**config.mk**
```make
export PLATFORM = ihp-sg13g2
export DESIGN_NAME = restoring_div_seq_flat
export DESIGN_NICKNAME = d
export VERILOG_FILES = /design/src/rtl/restoring_div_seq_if.sv /design/src/rtl/restoring_div_seq.sv /design/src/flat_wrapper.sv
export SDC_FILE = /design/constraint.sdc
export NUM_CORES = 1
export LEC_CHECK = 0
export BUFFER_PORTS_ARGS = -buffer_cell sg13g2_buf_4
export CAP_MARGIN = 0
export CORE_MARGIN = 30
export CORE_UTILIZATION = 59
export CTS_BUF_LIST = sg13g2_buf_16
export CTS_CLUSTER_DIAMETER = 150
export DETAILED_ROUTE_END_ITERATION = 12
export PLACE_DENSITY = 0.93
export SYNTH_ARGS = -nofsm -noshare
export SYNTH_HDL_FRONTEND = slang
export SYNTH_SLANG_ARGS = --single-unit
```
**constraint.sdc**
```tcl
create_clock -name clk -period 2 [get_ports clk]
set_clock_uncertainty 0.1 [all_clocks]
set_input_delay 0.4 -clock clk [delete_from_list [all_inputs] [get_ports clk]]
set_output_delay 0.4 -clock clk [all_outputs]
set_load 0.02 [all_outputs]
```
**src/rtl/restoring_div_seq_if.sv**
```systemverilog
// Request/result bundle for the sequential restoring divider.
// The master issues divisions; the slave (divider) reports status and results.
`timescale 1ns/1ps

interface restoring_div_seq_if;
  // start is sampled only while the divider is idle (busy=0, done=0).
  // dividend/divisor are captured on that same edge. busy covers the
  // iteration cycles. done is a one-cycle pulse, and the results are valid
  // from that pulse until the next accepted start.
  logic       start;
  logic [7:0] dividend;
  logic [3:0] divisor;
  logic       busy;
  logic       done;
  logic [7:0] quotient;
  logic [3:0] remainder;
  logic       div_by_zero;
  logic [1:0] dbg_state;

  modport master (
    output start, dividend, divisor,
    input  busy, done, quotient, remainder, div_by_zero, dbg_state
  );

  modport slave (
    input  start, dividend, divisor,
    output busy, done, quotient, remainder, div_by_zero, dbg_state
  );
endinterface

```
**src/rtl/restoring_div_seq.sv**
```systemverilog
// Sequential 8-bit / 4-bit unsigned restoring divider.
// Each RUN cycle produces one quotient bit, MSB first.
`timescale 1ns/1ps

module restoring_div_seq (
  input  logic                    clk,
  input  logic                    rst,
  restoring_div_seq_if.slave      bus
);

  typedef enum logic [1:0] {
    S_IDLE = 2'd0,
    S_RUN  = 2'd1,
    S_DONE = 2'd2
  } state_t;

  state_t     state_q, state_d;
  logic [7:0] dvd_q, dvd_d;
  logic [3:0] dvs_q, dvs_d;
  logic [4:0] prem_q, prem_d;
  logic [2:0] cnt_q, cnt_d;
  logic [6:0] qwork_q, qwork_d;
  logic [7:0] quot_q, quot_d;
  logic [3:0] rem_q, rem_d;
  logic       dbz_q, dbz_d;

  logic [4:0] r5;
  logic [4:0] r5_sub;
  logic       ge;

  always_ff @(posedge clk) begin
    if (rst) begin
      state_q <= S_IDLE;
      dvd_q   <= 8'd0;
      dvs_q   <= 4'd0;
      prem_q  <= 5'd0;
      cnt_q   <= 3'd0;
      qwork_q <= 7'd0;
      quot_q  <= 8'd0;
      rem_q   <= 4'd0;
      dbz_q   <= 1'b0;
    end else begin
      state_q <= state_d;
      dvd_q   <= dvd_d;
      dvs_q   <= dvs_d;
      prem_q  <= prem_d;
      cnt_q   <= cnt_d;
      qwork_q <= qwork_d;
      quot_q  <= quot_d;
      rem_q   <= rem_d;
      dbz_q   <= dbz_d;
    end
  end

  always_comb begin
    state_d = state_q;
    case (state_q)
      S_IDLE: begin
        if (bus.start) begin
          state_d = (bus.divisor == 4'd0) ? S_DONE : S_RUN;
        end
      end
      S_RUN: begin
        if (cnt_q == 3'd0) begin
          state_d = S_DONE;
        end
      end
      S_DONE:  state_d = S_IDLE;
      default: state_d = S_IDLE;
    endcase
  end

  // One restoring step. A set prem_q[4] would mean the shifted value already
  // exceeds any 4-bit divisor; it stays clear because prem < divisor.
  always_comb begin
    r5     = {prem_q[3:0], dvd_q[cnt_q]};
    ge     = prem_q[4] | (r5 >= {1'b0, dvs_q});
    r5_sub = r5 - {1'b0, dvs_q};
  end

  always_comb begin
    dvd_d   = dvd_q;
    dvs_d   = dvs_q;
    prem_d  = prem_q;
    cnt_d   = cnt_q;
    qwork_d = qwork_q;
    quot_d  = quot_q;
    rem_d   = rem_q;
    dbz_d   = dbz_q;
    case (state_q)
      S_IDLE: begin
        if (bus.start) begin
          dvd_d   = bus.dividend;
          dvs_d   = bus.divisor;
          prem_d  = 5'd0;
          cnt_d   = 3'd7;
          qwork_d = 7'd0;
          dbz_d   = (bus.divisor == 4'd0);
          if (bus.divisor == 4'd0) begin
            quot_d = 8'hFF;
            rem_d  = 4'h0;
          end
        end
      end
      S_RUN: begin
        prem_d  = ge ? r5_sub : r5;
        qwork_d = {qwork_q[5:0], ge};
        cnt_d   = cnt_q - 3'd1;
        // Results are published only at the last step so they stay stable
        // for the whole operation.
        if (cnt_q == 3'd0) begin
          quot_d = {qwork_q, ge};
          rem_d  = ge ? r5_sub[3:0] : r5[3:0];
        end
      end
      default: begin
      end
    endcase
  end

  always_comb begin
    bus.busy        = (state_q == S_RUN);
    bus.done        = (state_q == S_DONE);
    bus.quotient    = quot_q;
    bus.remainder   = rem_q;
    bus.div_by_zero = dbz_q;
    bus.dbg_state   = state_q;
  end

endmodule

```
**src/flat_wrapper.sv**
```systemverilog
// flat-port wrapper written by rule: the top's interface ports become plain ports
module restoring_div_seq_flat 
  (clk, rst, bus_start, bus_dividend, bus_divisor, bus_busy, bus_done, bus_quotient, bus_remainder, bus_div_by_zero, bus_dbg_state);
  restoring_div_seq_if bus_i ();
  input  logic clk;
  input  logic rst;
  input wire logic [$bits(bus_i.start)-1:0] bus_start;
  input wire logic [$bits(bus_i.dividend)-1:0] bus_dividend;
  input wire logic [$bits(bus_i.divisor)-1:0] bus_divisor;
  output wire logic [$bits(bus_i.busy)-1:0] bus_busy;
  output wire logic [$bits(bus_i.done)-1:0] bus_done;
  output wire logic [$bits(bus_i.quotient)-1:0] bus_quotient;
  output wire logic [$bits(bus_i.remainder)-1:0] bus_remainder;
  output wire logic [$bits(bus_i.div_by_zero)-1:0] bus_div_by_zero;
  output wire logic [$bits(bus_i.dbg_state)-1:0] bus_dbg_state;
  assign bus_i.start = bus_start;
  assign bus_i.dividend = bus_dividend;
  assign bus_i.divisor = bus_divisor;
  assign bus_busy = bus_i.busy;
  assign bus_done = bus_i.done;
  assign bus_quotient = bus_i.quotient;
  assign bus_remainder = bus_i.remainder;
  assign bus_div_by_zero = bus_i.div_by_zero;
  assign bus_dbg_state = bus_i.dbg_state;
  restoring_div_seq u_core (.clk(clk), .rst(rst), .bus(bus_i));
endmodule
```
==> results of run 1 <==
-- cell type report --
type / instances / area [µm²] / share of cell area [%]
Multi-Input combinational cell: 217 / 2130 / 37.9
Sequential cell: 42 / 2060 / 36.6
Timing Repair Buffer: 57 / 639 / 11.4
Clock buffer: 9 / 408 / 7.26
Tie cell: 42 / 305 / 5.42
Inverter: 9 / 49.0 / 0.871
Clock inverter: 6 / 32.7 / 0.581
-- kinds of logic (layout without fill, tap and decap cells) --
kind of cell           Yosys count  after routing  synth area share, %
AO/OA/AOI/OAI                   48             48                 10.8
XOR/XNOR                         1              1                0.316
flip-flops                      42             42                 44.9
AND/OR/NAND/NOR                159            159                 31.8
buffers and inverters           34             81                 8.51
other                            1             42                0.158
multiplexers                     9              9                 3.56
-- path summary, 6_finish.rpt --
path | start | endpoint | cells past startpoint
max | u_core.cnt_q[1] | u_core.bus.remainder[2] | 8
min | u_core.dvd_q[6] | u_core.dvd_q[6] | 2
max reg2reg | u_core.cnt_q[1] | u_core.bus.remainder[2] | 8
min reg2reg | u_core.dvd_q[6] | u_core.dvd_q[6] | 2
-- cells in the mapped netlist --
cell type / number / share of area (%)
dfrbpq_1: 42 / 45
nand2_1: 40 / 6.3
nor2_1: 30 / 4.7
a21oi_1: 20 / 4.0
nor3_1: 20 / 4.0
a22oi_1: 14 / 3.3
nand3_1: 13 / 2.6
buf_1: 12 / 1.9
inv_1: 9 / 1.1
mux2_1: 9 / 3.6
nor2b_1: 9 / 1.8
nand4_1: 7 / 1.7
o21ai_1: 7 / 1.4
and2_1: 6 / 1.2
or4_1: 6 / 1.9
a221oi_1: 5 / 1.6
buf_4: 5 / 1.6
buf_8: 5 / 2.6
nand2b_1: 5 / 0.99
nor4_1: 5 / 1.2
and3_1: 4 / 1.1
and4_1: 3 / 0.95
nand3b_1: 3 / 0.83
nor4_2: 3 / 1.4
or2_1: 3 / 0.59
a21o_1: 2 / 0.55
buf_2: 2 / 0.40
buf_16: 1 / 0.99
nor2_2: 1 / 0.24
nor3_2: 1 / 0.36
tiehi: 1 / 0.16
xor2_1: 1 / 0.32
-- worst min-delay path, stage by stage, from the launching register on --
cell and delay (ns):
dfrbpq_1 0.17, nand2_1 0.04, a21oi_1 0.05
-- power groups by stage --
stage	Clock [mW]	Combinational (mW)	Sequential, mW
final	0.938	0.306	1.25
after global routing	0.978	0.332	1.25
after CTS	0.952	0.302	1.25
after detailed placement	0	0.296	1.26
after global placement	0	0.285	1.25
after floorplan	0	0.221	1.26
-- registers in the layout (all words and copies together) (netlist names) --
register,count
u_core.dvd_q,8
u_core.dvs_q,4
u_core.bus.dbg_state,2
u_core.bus.div_by_zero,1
u_core.qwork_q,7
u_core.cnt_q,3
u_core.bus.remainder,4
u_core.prem_q,5
u_core.bus.quotient,8
-- per-layer routing --
metal   wire length [µm]  vias to the layer above
Metal5                 0                        -
Metal4               597                        0
Metal3              3610                      120
Metal2              5120                     1105
Metal1                 -                     1197
-- metrics by stage --
step	total power [mW]	area, µm²
2_1_floorplan	1.48	4880
3_3_place_gp	1.54	5180
3_5_place_dp	1.55	5180
4_1_cts	2.50	5620
5_1_grt	2.56	5620
6_report	2.49	5620
==> flow_metrics.py, run 1 <==
metrics = {
    "global_routing": {
        "gr-total-overflow": 0,
        "grt_use_metal4_pct": 0.0826,
        "track_usage_pct": 5.74,
        "grt_max_degree": 9,
        "grtUsagemetal3_pct": 7.88,
        "grt_busiest_layer": "Metal2",
        "gr-usage-metal2_pct": 15.9,
        "antenna_found_initial": 0,
        "grt_pass1_vias": 2316,
        "grt_pass1_wl_um": 14300,
    },
    "hold_path": {
        "hp-class": "reg -> reg",
    },
    "synth": {
        "ys_warn_count": 1,
        "ys_seq_area_share_pct": 44.9,
        "syn_area_per_cell_um2": 15.6,
        "syn_area_um2": 4590,
        "synth_cell_types": 32,
        "syn_inst": 294,
        "synth_seq_cells": 42,
    },
    "pwr": {
        "comb_power_share_pct": 12.3,
        "pwr-share-clk_pct": 37.7,
        "ir_drop_mv": 5.86,
        "p_int_mw": 2.00,
        "p_switching_mw": 0.491,
        "p_per_area_nw_per_um2": 443,
        "sw_frac_of_total_pct": 19.7,
        "leakage_nw": 165,
        "power_frac_seq_pct": 50.1,
    },
    "sta": {
        "timing.final.crit_share_pct": 92.7,
        "setup_violations": 0,
        "drv_fanout": 0,
        "drv_slew": 0,
        "max-slew-margin-rel_pct": 83.7,
        "hold_slack_ns": 0.200,
        "max_freq_mhz": 540,
        "hold_viol": 0,
        "tightest_slew_ns": 0.409,
        "fin_tns_setup_ns": 0,
        "finalCriticalPeriod_ns": 1.85,
        "timing.final.ws_setup_ns": 0.147,
        "grt_setup_unrepaired": "no",
    },
    "worst_setup_path": {
        "critPathLaunchType": "flip-flop",
        "r2r_slack_ns": 0.15,
        "worstSetupPathType": "reg -> reg",
        "crit_fanout": 8,
        "slowest_stage": "nand4_1",
        "critPathRequiredTime_ns": 1.94,
        "end_kind": "flip-flop",
        "path_cells": "mux2_1 -> a22oi_1 -> buf_1 -> nand3_1 -> nand4_1 -> buf_1 -> or4_1 -> nand4_1",
        "cpLargestDelayFamily": "simple AND/OR/NAND/NOR gates",
        "crit_buf_inv": 2,
        "cp.arrival_ns": 1.79,
        "worst_path_largest_cell_delay_ns": 0.35,
    },
    "route": {
        "vias": 2422,
        "routed_wl_um": 9330,
        "ant_nets": 0,
        "drtPass1Iterations": 5,
        "wire_per_inst_um": 24.4,
        "drcViolationCount": 0,
        "initialDrtViolationCount": 144,
        "vias_per_cell": 6.34,
    },
    "final_layout": {
        "final_cell_mix": "dfrbpq_1 (42), tiehi (42), nand2_1 (40), buf_4 (31), nor2_1 (30)",
        "nets": 393,
        "drive_gt1_share_pct": 11.8,
        "fill_cells": 345,
        "finalNonFillerCells": 382,
        "area_delta_synth_final_pct": 22.6,
        "final_util_pct": 73.6,
        "diodes": 0,
    },
    "die": {
        "die_w_um": 148,
        "initial_utilization_pct": 60.1,
        "dieArea_um2": 22000,
        "coreArea_um2": 7640,
        "placementRows": 23,
        "io_pins": 32,
        "chipHeight_um": 148,
        "taps": 0,
    },
    "placed_design": {
        "place.gp.congestion": 0.488,
        "numPortBuffers": 31,
        "dp_cells": 367,
        "dp_hpwl_um": 6980,
        "place_worst_setup_slack_ns": 0.186,
    },
    "status": {
        "status": "finished clean",
    },
    "cts": {
        "cts_tree": "built",
        "cts_setup_buffers": 0,
        "post_cts_resized": 0,
        "cts.path.max_buffers": 2,
        "ctsHtreeMaxLevel": 3,
        "worstSkewPairLatency_ns": 0.16,
        "cts-buffers-inserted": 9,
        "clk_pin_slew_ns": 0.02,
        "cts_root_buf": "buf_16",
        "postCtsHoldBufs": 0,
        "cts_sinks": 42,
    },
    "flow_run": {
        "max_cap_violations": 0,
    },
}
No activity file was read; power rests on OpenSTA's default activity.
==> run 2: changes to the inputs <==
--- a/config.mk
+++ b/config.mk
@@ -8,11 +8,11 @@
 export BUFFER_PORTS_ARGS = -buffer_cell sg13g2_buf_4
 export CAP_MARGIN = 0
 export CORE_MARGIN = 30
-export CORE_UTILIZATION = 59
+export CORE_UTILIZATION = 40
 export CTS_BUF_LIST = sg13g2_buf_16
 export CTS_CLUSTER_DIAMETER = 150
 export DETAILED_ROUTE_END_ITERATION = 12
-export PLACE_DENSITY = 0.93
+export PLACE_DENSITY = 0.7
 export SYNTH_ARGS = -nofsm -noshare
 export SYNTH_HDL_FRONTEND = slang
 export SYNTH_SLANG_ARGS = --single-unit
==> flow_metrics.py, run 2 (synthesis gave the netlist of run 1 again) <==
metrics = {
    "status": {
        "status": "finished clean",
    },
    "pwr": {
        "pwr-share-clk_pct": 37.7,
        "power_frac_seq_pct": 50.0,
        "ir_drop_mv": 6.44,
        "leakage_nw": 384,
        "comb_power_share_pct": 12.2,
        "p_int_mw": 2.00,
        "sw_frac_of_total_pct": 19.5,
        "p_per_area_nw_per_um2": 441,
        "p_switching_mw": 0.485,
    },
    "die": {
        "io_pins": 32,
        "dieArea_um2": 27900,
        "chipHeight_um": 167,
        "placementRows": 28,
        "taps": 0,
        "coreArea_um2": 11300,
        "initial_utilization_pct": 40.7,
        "die_w_um": 167,
    },
    "placed_design": {
        "placed_cell_area_um2": 5200,
        "place.gp.congestion": 0.494,
        "dp_hpwl_um": 7090,
        "numPortBuffers": 31,
    },
    "sta": {
        "tightest_slew_ns": 0.444,
        "max_freq_mhz": 555,
        "grt_setup_unrepaired": "no",
        "hold_viol": 0,
        "fin_tns_setup_ns": 0,
        "finalCriticalPeriod_ns": 1.80,
        "drv_slew": 0,
        "max-slew-margin-rel_pct": 82.3,
        "timing.final.crit_share_pct": 90.0,
        "drv_fanout": 0,
        "setup_violations": 0,
    },
    "route": {
        "routed_wl_um": 8910,
        "wire_per_inst_um": 23.1,
        "metal2_length_um": 4870,
        "vias_per_cell": 5.92,
        "dr_wl_metal3_um": 3680,
        "vias": 2281,
        "ant_nets": 0,
        "drtPass1Iterations": 4,
        "dr_wl_metal4_um": 351,
        "drcViolationCount": 0,
        "initialDrtViolationCount": 176,
    },
    "cts": {
        "cts_root_buf": "buf_16",
        "cts-buffers-inserted": 9,
        "postCtsHoldBufs": 0,
        "cts_tree": "built",
        "post_cts_resized": 0,
        "cts_setup_buffers": 0,
        "ctsHtreeMaxLevel": 3,
        "clk_pin_slew_ns": 0.02,
        "worstSkewPairLatency_ns": 0.16,
        "cts_sinks": 42,
        "cts.path.max_buffers": 2,
    },
    "worst_setup_path": {
        "critPathLaunchType": "flip-flop",
        "end_kind": "flip-flop",
        "cp.arrival_ns": 1.74,
        "crit_fanout": 8,
        "critPathRequiredTime_ns": 1.94,
        "reg2reg_depth": 7,
        "worstSetupPathType": "reg -> reg",
    },
    "final_layout": {
        "final_cell_mix": "dfrbpq_1 (42), tiehi (42), nand2_1 (40), buf_4 (31), nor2_1 (30)",
        "final_area_um2": 5640,
        "area_delta_synth_final_pct": 23.1,
        "fill_cells": 650,
        "drive_gt1_share_pct": 11.7,
        "nets": 396,
        "diodes": 0,
    },
    "flow_run": {
        "max_cap_violations": 0,
    },
    "hold_path": {
        "hp-class": "reg -> reg",
        "min_path_cells": 2,
    },
    "global_routing": {
        "grt_pass1_wl_um": 14400,
        "antenna_found_initial": 0,
        "grt_max_degree": 9,
        "track_usage_pct": 4.39,
        "gr-total-overflow": 0,
        "grt_pass1_vias": 2257,
    },
}
## run 2: power groups by stage
stage                     Combinational (mW)  Clock, mW  Sequential, mW
final                                  0.304      0.938            1.24
after floorplan                        0.221          0            1.26
after detailed placement               0.304          0            1.25
after global routing                   0.336      0.994            1.25
after global placement                 0.297          0            1.25
after CTS                              0.305      0.956            1.25
## run 2: area by class of cell
class	count	area [µm²]	share of cell area, %
sequential	42	2060	36.5
inverter	9	49.0	0.868
clock inverter	6	32.7	0.579
clock buffer	9	408	7.23
tie	42	305	5.40
timing repair buffer	60	660	11.7
multi-input combinational	217	2130	37.8
## run 2: routing by layer
layer | vias up | track usage [%] | share of wire (%)
Metal1 | 1212 | - | -
Metal2 | 1006 | 11.4 | 55
Metal3 | 63 | 6.66 | 41
Metal4 | 0 | 0.0159 | 3.9
Metal5 | - | 0 | 0
## run 2: worst max-delay path, cell delays in order (launching register included)
cell	delay, ns
dfrbpq_1	0.28
mux2_1	0.16
a22oi_1	0.19
nand3_1	0.09
nand4_1	0.39
buf_1	0.22
or4_1	0.22
nand4_1	0.04
## run 2: per-stage QoR
step | hold WS, ns | setup slack, ns | std cells | power, mW | util [%]
floorplan | 0.177 | 0.513 | 335 | 1.48 | -
global placement | 0.195 | 0.308 | 370 | 1.55 | 46.1
detailed placement | 0.191 | 0.237 | 370 | 1.56 | 46.1
CTS | 0.197 | 0.231 | 385 | 2.51 | 50.0
global route | 0.212 | 0.0658 | 385 | 2.58 | 50.0
finish | 0.196 | 0.199 | 385 | 2.49 | 50.0
## run 2: worst paths after layout
kind              startpoint                       to  slack [ns]
max          u_core.cnt_q[1]  u_core.bus.remainder[2]        0.20
min          u_core.dvd_q[4]          u_core.dvd_q[4]        0.20
max reg2reg  u_core.cnt_q[1]  u_core.bus.remainder[2]        0.20
min reg2reg  u_core.dvd_q[4]          u_core.dvd_q[4]        0.20
==> run 3: changes to the inputs <==
--- a/config.mk
+++ b/config.mk
@@ -7,12 +7,14 @@
 export LEC_CHECK = 0
 export BUFFER_PORTS_ARGS = -buffer_cell sg13g2_buf_4
 export CAP_MARGIN = 0
+export CELL_PAD_IN_SITES_DETAIL_PLACEMENT = 1
+export CELL_PAD_IN_SITES_GLOBAL_PLACEMENT = 1
 export CORE_MARGIN = 30
 export CORE_UTILIZATION = 40
 export CTS_BUF_LIST = sg13g2_buf_16
 export CTS_CLUSTER_DIAMETER = 150
 export DETAILED_ROUTE_END_ITERATION = 12
-export PLACE_DENSITY = 0.7
+export PLACE_DENSITY = 0.82
 export SYNTH_ARGS = -nofsm -noshare
 export SYNTH_HDL_FRONTEND = slang
 export SYNTH_SLANG_ARGS = --single-unit
==> flow_metrics.py, run 3 (synthesis gave the netlist of run 1 again) <==
metrics = {
    "cts": {
        "cts-buffers-inserted": 9,
        "cts_sinks": 42,
        "cts.path.max_buffers": 2,
        "worstSkewPairLatency_ns": 0.16,
        "post_cts_resized": 0,
        "cts_setup_buffers": 0,
        "cts_tree": "built",
        "cts_root_buf": "buf_16",
        "clk_pin_slew_ns": 0.02,
        "ctsHtreeMaxLevel": 3,
        "postCtsHoldBufs": 0,
    },
    "route": {
        "drtPass1Iterations": 4,
        "drcViolationCount": 0,
        "vias_per_cell": 5.94,
        "ant_nets": 0,
        "initialDrtViolationCount": 152,
        "vias": 2275,
        "routed_wl_um": 9480,
        "wire_per_inst_um": 24.8,
    },
    "global_routing": {
        "grt_pass1_wl_um": 15000,
        "antenna_found_initial": 0,
        "track_usage_pct": 4.69,
        "grt_pass1_vias": 2289,
        "gr-total-overflow": 0,
        "grt_max_degree": 9,
    },
    "sta": {
        "grt_setup_unrepaired": "no",
        "max-slew-margin-rel_pct": 83.8,
        "setup_violations": 0,
        "drv_fanout": 0,
        "timing.final.ws_setup_ns": 0.205,
        "fin_tns_setup_ns": 0,
        "timing.final.crit_share_pct": 89.8,
        "drv_slew": 0,
        "finalCriticalPeriod_ns": 1.80,
        "hold_viol": 0,
        "hold_slack_ns": 0.202,
        "tightest_slew_ns": 0.405,
        "max_freq_mhz": 557,
    },
    "hold_path": {
        "worstHoldStart": "u_core.bus.div_by_zero",
        "hp-class": "reg -> reg",
    },
    "worst_setup_path": {
        "crit_fanout": 8,
        "end_kind": "flip-flop",
        "critPathLaunchType": "flip-flop",
        "worst_path_largest_cell_delay_ns": 0.29,
        "critPathRequiredTime_ns": 1.94,
        "slowest_stage": "nand3_1",
        "setup.worst_path.start": "u_core.cnt_q[1]",
        "worstSetupPathType": "reg -> reg",
        "path_cells": "mux2_1 -> a22oi_1 -> buf_1 -> nand3_1 -> or2_1 -> a221oi_1 -> nand3b_1",
        "cp.arrival_ns": 1.74,
        "worstReg2RegStart": "u_core.cnt_q[1]",
    },
    "placed_design": {
        "place_worst_setup_slack_ns": 0.226,
        "placed_cell_area_um2": 5190,
        "place.gp.congestion": 0.481,
        "dp_hpwl_um": 7470,
        "numPortBuffers": 31,
    },
    "final_layout": {
        "area_delta_synth_final_pct": 22.8,
        "diodes": 0,
        "final_cell_mix": "dfrbpq_1 (42), tiehi (42), nand2_1 (40), buf_4 (31), nor2_1 (30)",
        "drive_gt1_share_pct": 12.0,
        "nets": 394,
        "final_area_um2": 5630,
        "fill_cells": 796,
    },
    "status": {
        "status": "finished clean",
    },
    "die": {
        "dieArea_um2": 27900,
        "initial_utilization_pct": 40.7,
        "chipHeight_um": 167,
        "taps": 0,
        "io_pins": 32,
        "placementRows": 28,
        "die_w_um": 167,
        "coreArea_um2": 11300,
    },
    "pwr": {
        "ir_drop_mv": 8.74,
        "leakage_nw": 341,
        "power_mw": 2.49,
        "p_per_area_nw_per_um2": 442,
    },
    "flow_run": {
        "max_cap_violations": 0,
    },
}
[run 3: cell types whose count changed in the layout (fill, tap and decap cells not counted)]
cell,before,now
buf_1,29,26
buf_2,0,1
[run 3: final cells by class]
type	count	area, µm²	share of cell area, %
multi-input cells	217	2130	37.9
flip-flops and latches	42	2060	36.5
tie cells	42	305	5.41
clock inverters	6	32.7	0.580
clock buffers	9	408	7.25
inverters	9	49.0	0.870
repair buffers	58	648	11.5
[run 3: power breakdown]
part	total, mW	switching (mW)	internal (mW)
registers	1.25	0.0339	1.21
logic	0.304	0.177	0.127
clock network	0.939	0.276	0.662
total	2.49	0.487	2.00
[run 3: worst paths after layout]
kind | end | slack [ns] | depth (start not counted)
max | u_core.prem_q[1] | 0.20 | 7
min | u_core.bus.div_by_zero | 0.20 | 2
max reg2reg | u_core.prem_q[1] | 0.20 | 7
min reg2reg | u_core.bus.div_by_zero | 0.20 | 2
[run 3: worst max-delay path: cells and delay by family, from the launching register on]
family	cells	cell delay [ns]
AO/OA/AOI/OAI	2	0.37
buffers and inverters	1	0.16
flip-flops	1	0.27
multiplexers	1	0.20
AND/OR/NAND/NOR	3	0.57
[run 3: through the flow]
step,util (%),std cells
finish,49.9,383
global route,49.9,383
CTS,49.9,383
detailed placement,46.0,368
global placement,46.0,368
floorplan,-,335
[run 3: metal layers]
layer | vias to the layer above | global-route usage [%] | wire length [µm]
Metal1 | 1205 | - | -
Metal2 | 1024 | 13.2 | 5630
Metal4 | 0 | 0.0318 | 220
Metal3 | 46 | 6.35 | 3640
Metal5 | - | 0 | 0
